### src/rtl/hamming74_serial_decoder_pkg.sv
`timescale 1ns/1ps
`default_nettype none
// +------------------------------------------------------------------+
// | hamming74_serial_decoder_pkg: Hamming(7,4) positions and types   |
// | Rev 1.0                                                          |
// +------------------------------------------------------------------+
package hamming74_serial_decoder_pkg;

    localparam int CW_LEN   = 7;
    localparam int DATA_LEN = 4;

    // Zero-based positions in the codeword; word[i] holds wire position i+1.
    localparam int P1 = 0;
    localparam int P2 = 1;
    localparam int D1 = 2;
    localparam int P3 = 3;
    localparam int D2 = 4;
    localparam int D3 = 5;
    localparam int D4 = 6;

    typedef logic [CW_LEN-1:0]   codeword_t;
    typedef logic [DATA_LEN-1:0] nibble_t;

    // data[0] is d1, data[3] is d4.
    typedef struct packed {
        nibble_t    data;
        logic [2:0] syndrome;
        logic       err;
    } fix_t;

    function automatic logic [2:0] calc_syndrome(input codeword_t w);
        logic s1;
        logic s2;
        logic s3;
        s1 = w[P1] ^ w[D1] ^ w[D2] ^ w[D4];
        s2 = w[P2] ^ w[D1] ^ w[D3] ^ w[D4];
        s3 = w[P3] ^ w[D2] ^ w[D3] ^ w[D4];
        return {s3, s2, s1};
    endfunction

endpackage
`default_nettype wire

### src/rtl/hamming74_serial_decoder_if.sv
`timescale 1ns/1ps
`default_nettype none
// +------------------------------------------------------------------+
// | hamming74_serial_decoder_if: serial channel in, decoded bits out |
// | Rev 1.0                                                          |
// +------------------------------------------------------------------+
interface hamming74_serial_decoder_if #(
    parameter int CNT_W = 16
) ();

    logic             rx_bit;
    logic             rx_valid;
    logic             align;
    logic             dec_bit;
    logic             dec_valid;
    logic             err_pulse;
    logic [CNT_W-1:0] cw_count;
    logic [CNT_W-1:0] err_count;

    modport master (
        output rx_bit,
        output rx_valid,
        output align,
        input  dec_bit,
        input  dec_valid,
        input  err_pulse,
        input  cw_count,
        input  err_count
    );

    modport slave (
        input  rx_bit,
        input  rx_valid,
        input  align,
        output dec_bit,
        output dec_valid,
        output err_pulse,
        output cw_count,
        output err_count
    );

endinterface
`default_nettype wire

### src/rtl/hamming74_syndrome_fix.sv
`timescale 1ns/1ps
`default_nettype none
// +------------------------------------------------------------------+
// | hamming74_syndrome_fix: combinational syndrome + 1-bit correction|
// | Rev 1.0                                                          |
// +------------------------------------------------------------------+
module hamming74_syndrome_fix
    import hamming74_serial_decoder_pkg::*;
(
    input  codeword_t word,
    output fix_t      fix
);

    logic [2:0] w_syndrome;
    codeword_t  w_flip;
    codeword_t  w_corrected;

    always_comb begin
        w_syndrome = calc_syndrome(word);
        w_flip     = '0;
        for (int i = 0; i < CW_LEN; i++) begin
            w_flip[i] = (w_syndrome == 3'(i + 1));
        end
        w_corrected = word ^ w_flip;

        fix.data     = {w_corrected[D4], w_corrected[D3], w_corrected[D2], w_corrected[D1]};
        fix.syndrome = w_syndrome;
        fix.err      = |w_syndrome;
    end

endmodule
`default_nettype wire

### src/rtl/hamming74_serial_decoder.sv
`timescale 1ns/1ps
`default_nettype none
// +------------------------------------------------------------------+
// | hamming74_serial_decoder: frames serial Hamming(7,4) codewords,  |
// | corrects single errors, streams d1..d4 out. Rev 1.0              |
// +------------------------------------------------------------------+
module hamming74_serial_decoder
    import hamming74_serial_decoder_pkg::*;
#(
    parameter int CNT_W = 16
) (
    input  logic                        clk,
    input  logic                        reset,
    hamming74_serial_decoder_if.slave   bus
);

    localparam logic [2:0] c_LAST_IDX = 3'(CW_LEN - 1);

    logic [2:0]        r_idx;
    logic [CW_LEN-2:0] r_buf;
    logic [2:0]        r_shift;
    logic [1:0]        r_left;
    logic              r_dec_bit;
    logic              r_dec_valid;
    logic              r_err_pulse;
    logic [CNT_W-1:0]  r_cw_count;
    logic [CNT_W-1:0]  r_err_count;

    logic [2:0]        w_pos;
    logic              w_done;
    codeword_t         w_word;
    fix_t              w_fix;

    // align restarts framing, so a bit arriving with it lands in position 1.
    always_comb begin
        w_pos  = bus.align ? 3'd0 : r_idx;
        w_done = bus.rx_valid && !bus.align && (r_idx == c_LAST_IDX);
        w_word = {bus.rx_bit, r_buf};
    end

    hamming74_syndrome_fix u_fix (
        .word (w_word),
        .fix  (w_fix)
    );

    always_ff @(posedge clk) begin
        if (reset) begin
            r_idx <= 3'd0;
            r_buf <= '0;
        end else begin
            if (bus.rx_valid && !w_done) begin
                r_buf[w_pos] <= bus.rx_bit;
            end
            if (bus.align) begin
                r_idx <= bus.rx_valid ? 3'd1 : 3'd0;
            end else if (bus.rx_valid) begin
                r_idx <= w_done ? 3'd0 : r_idx + 3'd1;
            end
        end
    end

    // d1 goes out directly; d2..d4 are parked in r_shift and drained one per cycle.
    always_ff @(posedge clk) begin
        if (reset) begin
            r_shift     <= '0;
            r_left      <= 2'd0;
            r_dec_bit   <= 1'b0;
            r_dec_valid <= 1'b0;
            r_err_pulse <= 1'b0;
        end else begin
            r_err_pulse <= w_done && w_fix.err;
            if (w_done) begin
                r_dec_bit   <= w_fix.data[0];
                r_dec_valid <= 1'b1;
                r_shift     <= w_fix.data[DATA_LEN-1:1];
                r_left      <= 2'(DATA_LEN - 1);
            end else if (r_left != 2'd0) begin
                r_dec_bit   <= r_shift[0];
                r_dec_valid <= 1'b1;
                r_shift     <= {1'b0, r_shift[2:1]};
                r_left      <= r_left - 2'd1;
            end else begin
                r_dec_valid <= 1'b0;
            end
        end
    end

    always_ff @(posedge clk) begin
        if (reset) begin
            r_cw_count  <= '0;
            r_err_count <= '0;
        end else if (w_done) begin
            if (r_cw_count != '1) begin
                r_cw_count <= r_cw_count + 1'b1;
            end
            if ((w_fix.syndrome != 3'd0) && (r_err_count != '1)) begin
                r_err_count <= r_err_count + 1'b1;
            end
        end
    end

    assign bus.dec_bit   = r_dec_bit;
    assign bus.dec_valid = r_dec_valid;
    assign bus.err_pulse = r_err_pulse;
    assign bus.cw_count  = r_cw_count;
    assign bus.err_count = r_err_count;

endmodule
`default_nettype wire
### src/flat_wrapper.sv
// flat-port wrapper written by rule: the top's interface ports become plain ports
module hamming74_serial_decoder_flat import hamming74_serial_decoder_pkg::*;
#(
    parameter int CNT_W = 16
)
  (clk, reset, bus_rx_bit, bus_rx_valid, bus_align, bus_dec_bit, bus_dec_valid, bus_err_pulse, bus_cw_count, bus_err_count);
  hamming74_serial_decoder_if #(.CNT_W(CNT_W)) bus_i ();
  input  logic clk;
  input  logic reset;
  input wire logic [$bits(bus_i.rx_bit)-1:0] bus_rx_bit;
  input wire logic [$bits(bus_i.rx_valid)-1:0] bus_rx_valid;
  input wire logic [$bits(bus_i.align)-1:0] bus_align;
  output wire logic [$bits(bus_i.dec_bit)-1:0] bus_dec_bit;
  output wire logic [$bits(bus_i.dec_valid)-1:0] bus_dec_valid;
  output wire logic [$bits(bus_i.err_pulse)-1:0] bus_err_pulse;
  output wire logic [$bits(bus_i.cw_count)-1:0] bus_cw_count;
  output wire logic [$bits(bus_i.err_count)-1:0] bus_err_count;
  assign bus_i.rx_bit = bus_rx_bit;
  assign bus_i.rx_valid = bus_rx_valid;
  assign bus_i.align = bus_align;
  assign bus_dec_bit = bus_i.dec_bit;
  assign bus_dec_valid = bus_i.dec_valid;
  assign bus_err_pulse = bus_i.err_pulse;
  assign bus_cw_count = bus_i.cw_count;
  assign bus_err_count = bus_i.err_count;
  hamming74_serial_decoder #(.CNT_W(CNT_W)) u_core (.clk(clk), .reset(reset), .bus(bus_i));
endmodule
### config.mk
export PLATFORM = asap7
export DESIGN_NAME = hamming74_serial_decoder_flat
export DESIGN_NICKNAME = d
export VERILOG_FILES = /design/src/rtl/hamming74_serial_decoder_pkg.sv /design/src/rtl/hamming74_serial_decoder_if.sv /design/src/rtl/hamming74_syndrome_fix.sv /design/src/rtl/hamming74_serial_decoder.sv /design/src/flat_wrapper.sv
export SDC_FILE = /design/constraint.sdc
export NUM_CORES = 1
export LEC_CHECK = 0
export BUFFER_PORTS_ARGS = -buffer_cell BUFx2_ASAP7_75t_R
export CAP_MARGIN = 10
export CORE_ASPECT_RATIO = 0.7
export CORE_MARGIN = 2
export CORE_UTILIZATION = 45
export CORNER = WC
export DETAILED_ROUTE_END_ITERATION = 16
export PLACE_DENSITY = 0.66
export SETUP_SLACK_MARGIN = 20.0
export SLEW_MARGIN = 10
export SYNTH_ARGS = -nofsm -noshare
export SYNTH_HDL_FRONTEND = slang
export SYNTH_HIERARCHICAL = 1
export SYNTH_MINIMUM_KEEP_SIZE = 0
export SYNTH_SLANG_ARGS = --single-unit
### constraint.sdc
# times in ps, capacitances in fF
create_clock -name clk -period 1000 [get_ports clk]
set_clock_uncertainty 15 [all_clocks]
set_input_delay 100 -clock clk [delete_from_list [all_inputs] [get_ports clk]]
set_output_delay 100 -clock clk [all_outputs]
set_load 5 [all_outputs]
==> run metrics, run 1 <==
status=complete, no violations; Final Hold Viols=0; Vias=2542; hpwl dp=528.2 um; r2r startpoint=u_core/r_buf[5]$_SDFFE_PP0P_; syn_nets=321; hold_buf cts=0; CTS tree=done; WL final=686 um; synthesized flop and latch total=49; Syn. warnings=34; first-pass GRT wire length=1139 um; hold_sp=reset; Critical Path Sink Type=flop; port buffer count=39; filler instances=466; clock root cell=BUFx4; worst-path fanout max=8; CTS Sinks=49; pre-CTS setup slack=417.2 ps; pin count of the biggest net entering global routing=26; number of diodes=0; Post-CTS Resized=0; Tot Pwr=77.06 uW; worst slew pin tran=141.1 ps; Slew headroom=55.89%; Arrival @ worst endpoint=613 ps; area leader, netlist=DFFHQNx1; clock transition at the registers of the reported paths=43 ps; setup_tns=0 ps; fin crit share=56.56%; Layout Utilization=51.01%; layout net count=345; placed insts=389; hold path depth=2; Final min period=565.6 ps; Syn-to-layout area delta=8.929%; Worst Path Required=1047 ps; later-pin clock latency in the skew report=85 ps; width of the die=15.15 um; Pre-antenna DRT Iters=3; Lkg Pwr=581.4 nW; H-tree Lvls=2; syn avg cell area=0.1240 um2; drc violations=0; TritonCTS buffer count=5; WL per Instance=1.732 um; final setup margin=434.4 ps; PD cells=1805 nW/um2; Post-Synthesis Cell Area=39.19 um2; Synth top area share=36.46%; final max-slew violation count=0; Reg area=14.29 um2; vias in the first global route=2338; max cap viols=0; Finished Layout Cells=396; drt initial violations=43; Boundary Pins=40; Routed Antenna Nets=0; synth top area cells=DFFHQNx1, INVx1, OA211x2; GRT Total Usage=4.783%; Clk network pwr share=32.8%; num rows=28; CP Launch Type=flop; internal power=58.45 uW; fmax=1.768 GHz; Core ar.=83.69 um2; final setup vio count=0; initial core utilization=46.83%; full die area=178.9 um2; count of cell types in the netlist=32; RSZ-0062 raised after global routing=false; register area share after synthesis=36.46%; Hold Path Class=in2reg; P_sw=18.03 uW; RD Place Congestion=0.5429; combinational share of power=7.5%; global route overflow=0; via/cell ratio=6.419; Multi-input gate area=20.70 um2; cell count after synthesis=316; switching share of power=23.40%; critical path class=reg2reg; Crit. Startpoint=u_core/r_buf[5]$_SDFFE_PP0P_; Clock Tree Buf Depth=2; maximum vdd ir drop=0.0008959 V; share of layout cells above drive strength 1=35.88%; Flop pwr share=59.6%; Worst Reg-to-Reg Cells=8; setup bufs post-CTS=0; Die Ht=11.81 um
-- cell usage after synthesis --
cell type and count:
NOR2x1 7, OR5x2 2, AOI211x1 5, OR2x2 7, NAND2x1 18, XNOR2x1 6
OR4x1 12, INVx1 51, OA211x2 17, NAND2x2 1, AND2x2 12, BUFx6f 1
NOR3x1 2, OR4x2 9, AOI21x1 6, XOR2x2 4, OR3x1 19, OA21x2 7
AND3x1 14, AO21x1 15, INVx2 1, XNOR2x2 9, OR3x2 1, BUFx2 16
BUFx3 6, AND5x1 1, XOR2x1 1, INVx3 1, OR2x4 3, DFFHQNx1 49
OAI21x1 12, AND3x2 1
-- per-layer routing --
metal  track usage [%]  wire length (um)
M2               12.43               332
M3               7.964               283
M4               1.840                44
M5               1.239                24
M6                   0                 0
M7                   0                 0
-- worst paths after layout --
| kind | end | slack (ps) |
|---|---|---|
| worst max-delay path | u_core/bus.err_count[13]$_SDFFE_PP0P_ | 434 |
| worst min-delay path | u_core/bus.cw_count[15]$_SDFFE_PP0P_ | 42 |
| worst max register to register | u_core/bus.err_count[13]$_SDFFE_PP0P_ | 434 |
| worst min register to register | u_core/bus.cw_count[15]$_SDFFE_PP0P_ | 70 |
-- stage by stage --
step,hold WS (ps),instance area [um2]
6_report,41.58,42.69
5_1_grt,41.38,42.69
4_1_cts,41.40,42.69
3_5_place_dp,70.96,41.90
3_3_place_gp,70.73,41.90
2_1_floorplan,65.76,39.19
-- worst max-delay path, stage by stage (launching register included) --
cell	delay [ps]
DFFHQNx1	91
INVx1	45
XNOR2x1	49
XNOR2x2	60
NOR3x1	39
OR3x1	68
OR4x1	86
OR4x1	69
AOI21x1	20
-- placed cells by master, fill, tap and decap left out, drive strengths merged, types with 15 or more instances in the layout --
cell type,instances
INV,54
DFFHQN,49
AO21,15
XNOR2,15
OA211,17
AND3,15
OR3,20
BUF,46
NAND2,19
OR4,21
-- kinds of logic after synthesis --
logic type	after synthesis	share of synthesized area [%]
AO/OA/AOI/OAI	62	17.82
XOR/XNOR	20	8.445
AND/OR/NAND/NOR	109	26.56
flip-flops	49	36.46
buffers and inverters	76	10.71
-- layout make-up --
type	instances	area share [%]
multi-input combinational	191	48.50
sequential	49	33.47
inverter	53	5.533
clock buffer	6	1.673
clock inverter	1	0.1708
timing repair buffer	40	6.831
tap	56	3.825
-- flip-flops by register name, summed over array words and instances, names as in the netlist --
signal                count
u_core/bus.dec_bit        1
u_core/r_idx              3
u_core/bus.cw_count      16
u_core/r_buf              6
u_core/bus.err_count     16
u_core/bus.dec_valid      1
u_core/bus.err_pulse      1
u_core/r_left             2
u_core/r_shift            3
-- power groups by stage --
stage | Clock (mW) | Combinational [mW] | Sequential [mW]
after detailed placement | 0 | 0.00577 | 0.0480
final | 0.0253 | 0.00578 | 0.0460
after CTS | 0.0258 | 0.00579 | 0.0460
after global routing | 0.0270 | 0.00611 | 0.0460
after global placement | 0 | 0.00570 | 0.0480
after floorplan | 0 | 0.00543 | 0.0479
Note: power is estimated with default switching activity, not from simulation.
==> run 2, diff against run 1 <==
Settings changed: PLACE_DENSITY 0.66 to 0.69.
Clock period 1000 ps to 500 ps, I/O delays scaled along.
==> run metrics, run 2 (synthesized netlist as in run 1, its figures left out) <==
status=complete, no violations; Die Ht=11.81 um; final max-slew violation count=0; width of the die=15.15 um; drt initial violations=86; DP Area=43.59 um2; r2r startpoint=u_core/r_buf[2]$_SDFFE_PP0P_; leading cell type in the layout, fill and taps excluded=BUFx2; Vias=2800; RSZ-0062 raised after global routing=true; final setup margin=1.308 ps; Hold Path Class=in2reg; r2r endpoint=u_core/bus.err_count[13]$_SDFFE_PP0P_; drc violations=0; CTS Sinks=49; Buf/Inv on CP=2; critical path cell sequence=INVx2 -> XOR2x2 -> XOR2x2 -> INVx3 -> NOR3x1 -> OR3x1 -> OR4x1 -> OR4x1 -> AOI21x1; final setup vio count=0; full die area=178.9 um2; via/cell ratio=6.527; max cap viols=0; clock root cell=BUFx4; Lkg Pwr=655.2 nW; TritonCTS buffer count=5; switching share of power=20.85%; P_sw=38.24 uW; PD cells=3976 nW/um2; share of layout cells above drive strength 1=43.43%; maximum vdd ir drop=0.002038 V; pre-CTS setup slack=1.710 ps; worst slew pin tran=116.9 ps; internal power=144.5 uW; number of diodes=0; fin crit share=99.74%; fmax=2.005 GHz; hold path depth=3; CTS tree=done; worst-path fanout max=5; first-pass GRT wire length=1190 um; hold_sp=bus_rx_valid; Routed Antenna Nets=0; Tot Pwr=183.4 uW; port buffer count=39; Arrival @ worst endpoint=548 ps; Worst Reg-to-Reg Cells=9; Flop pwr share=50.0%; Final min period=498.7 ps; hpwl dp=549.4 um; WL final=724 um; commonest non-fill, non-tap cells in the layout=BUFx2, DFFHQNx1, INVx1; slowest stage delay, CP=91 ps; pin count of the biggest net entering global routing=21; Core ar.=83.69 um2; CP Launch Type=flop; Worst path slowest cell=DFFHQNx1; WL per Instance=1.688 um; critical path class=reg2reg; Layout Utilization=55.12%; Worst Path Required=549 ps; later-pin clock latency in the skew report=86 ps; Critical Path Sink Type=flop; Syn-to-layout area delta=17.71%; worst hold endpoint=u_core/r_idx[2]$_SDFFE_PP0P_; Clk network pwr share=42.4%; vias in the first global route=2513; delay-heaviest family, CP=simple AND/OR/NAND/NOR gates; combinational share of power=7.6%; GRT Total Usage=5.071%; Pre-antenna DRT Iters=3; RD Place Congestion=0.5412; setup_tns=0 ps; Final Hold Viols=0; initial core utilization=46.83%; FF-to-FF setup slack=1 ps; global route overflow=0; Slew headroom=63.47%; H-tree Lvls=2; layout net count=377; num rows=28; Design Area, Final=46.13 um2; Boundary Pins=40; clock transition at the registers of the reported paths=42 ps; Clock Tree Buf Depth=2
[run 2: changes by cell type in the layout (fill, tap and decap cells not counted), moves of 2 or more]
cell | before | now
BUFx3 | 0 | 3
AO21x1 | 15 | 13
AO21x2 | 0 | 2
BUFx24 | 0 | 2
BUFx2 | 40 | 69
INVx2 | 1 | 5
INVx1 | 51 | 47
[run 2: how the worst max path moves through the flow]
stage / from / endpoint / cells past startpoint
3_3_place_gp: u_core/r_buf[4]$_SDFFE_PP0P_ / u_core/bus.err_count[4]$_SDFFE_PP0P_ / 10
3_5_place_dp: u_core/r_buf[2]$_SDFFE_PP0P_ / u_core/bus.err_count[4]$_SDFFE_PP0P_ / 10
2_1_floorplan: u_core/r_buf[2]$_SDFFE_PP0P_ / u_core/bus.err_count[13]$_SDFFE_PP0P_ / 9
6_report: u_core/r_buf[2]$_SDFFE_PP0P_ / u_core/bus.err_count[13]$_SDFFE_PP0P_ / 9
5_1_grt: u_core/r_buf[4]$_SDFFE_PP0P_ / u_core/bus.err_count[13]$_SDFFE_PP0P_ / 9
4_1_cts: u_core/r_buf[4]$_SDFFE_PP0P_ / u_core/bus.err_count[13]$_SDFFE_PP0P_ / 9
[run 2: per-layer routing]
| metal | global-route usage (%) | up-vias | wire, um |
|---|---|---|---|
| M7 | 0 | - | 0 |
| M6 | 0 | 0 | 0 |
| M5 | 1.400 | 0 | 25 |
| M4 | 1.862 | 28 | 54 |
| M3 | 8.032 | 109 | 295 |
| M2 | 13.66 | 1518 | 348 |
| M1 | - | 1145 | - |
[run 2: power by group through the flow]
stage / combinational [mW] / sequential, mW / clock [mW]
after CTS: 0.0140 / 0.0917 / 0.0782
after detailed placement: 0.0128 / 0.0957 / 0
after global placement: 0.0127 / 0.0957 / 0
final: 0.0139 / 0.0917 / 0.0778
after floorplan: 0.0104 / 0.0957 / 0
after global routing: 0.0147 / 0.0917 / 0.0823
[run 2: worst register-to-register path, delay by kind of cell, from the launching register on]
family	cells	stage delay, ps
buffers and inverters	2	37
and+or+nand+nor	4	221
AOI/OAI and AO/OA	1	20
DFF	1	91
xor gates and xnor gates	2	96
[run 2: area by class of cell]
class                   instances  area, um2
repair buffers                 72      5.365
inverters                      53      2.420
flip-flops and latches         49      14.29
clock buffers                   8      1.458
multi-input cells             191      20.97
fillers                       451      37.56
well taps                      56      1.633
[run 2: through the flow]
step	instances	hold slack [ps]
3_3_place_gp	411	69.42
6_report	429	6.323
4_1_cts	426	5.506
5_1_grt	429	5.694
3_5_place_dp	411	69.65
2_1_floorplan	316	65.76
[run 2: what timing repair did]
item	CTS	global route
hold endpoints to repair	6	0
setup endpoints to repair	13	15
pin swaps	11	9
setup buffers	5	3
hold buffers	2	0
gates cloned	0	0
resized for setup	5	2
==> run 3, diff against run 2 <==
Settings changed: CORE_ASPECT_RATIO 0.7 to unset, GPL_ROUTABILITY_DRIVEN set to 0.
==> run metrics, run 3 (synthesized netlist as in run 1, its figures left out) <==
status=finished, violations left; failing checks=negative setup slack; GRT Total Usage=4.700%; WL final=705 um; worst slew pin tran=140.7 ps; first-pass GRT wire length=1138 um; commonest non-fill, non-tap cells in the layout=BUFx2, DFFHQNx1, INVx1; Arrival @ worst endpoint=555 ps; Final min period=509.3 ps; initial core utilization=47.63%; WL per Instance=1.602 um; RSZ-0062 raised after global routing=true; critical path cell sequence=INVx2 -> XOR2x2 -> XOR2x2 -> INVx3 -> NOR3x1 -> OR3x1 -> OR4x1 -> OR3x1 -> AOI211x1; placed insts=420; full die area=177.7 um2; final setup vio count=8; Hold Path Class=in2reg; Lkg Pwr=641.5 nW; H-tree Lvls=2; Worst path slowest cell=DFFHQNx1; final max-slew violation count=0; Finished Layout Cells=440; port buffer count=39; Final Hold Viols=0; Layout Utilization=55.63%; via/cell ratio=6.282; Core ar.=82.27 um2; CTS Sinks=49; setup_tns=-40.26 ps; pin count of the biggest net entering global routing=26; fmax=1.963 GHz; Tot Pwr=162.2 uW; routed wl M4=53 um; drc violations=0; num rows=33; hpwl dp=530.1 um; clock transition at the registers of the reported paths=72 ps; layout net count=378; hold slack final=4.707 ps; Slew headroom=56.03%; clock root cell=BUFx2; Pre-antenna DRT Iters=4; maximum vdd ir drop=0.001351 V; number of diodes=0; final setup margin=-9.323 ps; later-pin clock latency in the skew report=86 ps; slowest stage delay, CP=99 ps; M2 Routed Length=295 um; Critical Path Sink Type=flop; worst-path fanout max=5; vias in the first global route=2548; critical path class=reg2reg; Routed Antenna Nets=0; fin crit share=101.9%; M3 wire len=342 um; global route overflow=0; Worst Path Required=546 ps; pre-CTS setup slack=2.537 ps; leading cell type in the layout, fill and taps excluded=BUFx2; Syn-to-layout area delta=16.78%; CP Launch Type=flop; Design Area, Final=45.77 um2; Vias=2764; TritonCTS buffer count=5; PD cells=3545 nW/um2; DP Area=43.87 um2; drt initial violations=119; share of layout cells above drive strength 1=42.78%; max cap viols=0; Boundary Pins=40; Die Ht=13.33 um; Clock Tree Buf Depth=2; CTS tree=done; width of the die=13.33 um
run 3: per-layer routing:
metal	vias up	part of all wire, %	global-route usage (%)
M7	-	0	0
M2	1485	42	10.82
M4	25	7.5	1.707
M6	0	0	0
M3	109	49	9.298
M1	1145	-	-
M5	0	2.0	0.9528
run 3: worst paths after layout:
path | end | slack, ps | from | cells past startpoint
min reg2reg | u_core/bus.err_count[15]$_SDFFE_PP0P_ | 68 | u_core/bus.err_count[15]$_SDFFE_PP0P_ | 1
max reg2reg | u_core/bus.err_count[10]$_SDFFE_PP0P_ | -9 | u_core/r_buf[2]$_SDFFE_PP0P_ | 9
max | u_core/bus.err_count[10]$_SDFFE_PP0P_ | -9 | u_core/r_buf[2]$_SDFFE_PP0P_ | 9
min | u_core/bus.err_count[13]$_SDFFE_PP0P_ | 5 | reset | 3
run 3: critical path: cells and delay by family, from the launching register on:
kind                   cells  cell delay (ps)
AO/OA/AOI/OAI              1               23
XOR/XNOR                   2               96
buffers and inverters      2               36
flip-flops                 1               99
AND/OR/NAND/NOR            4              212
run 3: what timing repair did:
item	4_1_cts	5_1_grt
resized for setup	1	0
setup buffers	8	3
endpoints found under the setup margin	14	17
pin swaps	7	9
hold buffers	2	0
endpoints found under the hold margin	7	0
run 3: final cells by class:
class	count	area (um2)
clock inverter	1	0.07290
fill	448	36.51
timing repair buffer	73	5.438
sequential	49	14.29
clock buffer	7	0.9185
inverter	53	2.406
multi-input combinational	191	20.72
tap	66	1.925
run 3: report_power, final:
group	internal (mW)	switching [mW]
clock	0.0274	0.0296
sequential	0.0913	0.000444
combinational	0.00588	0.00705
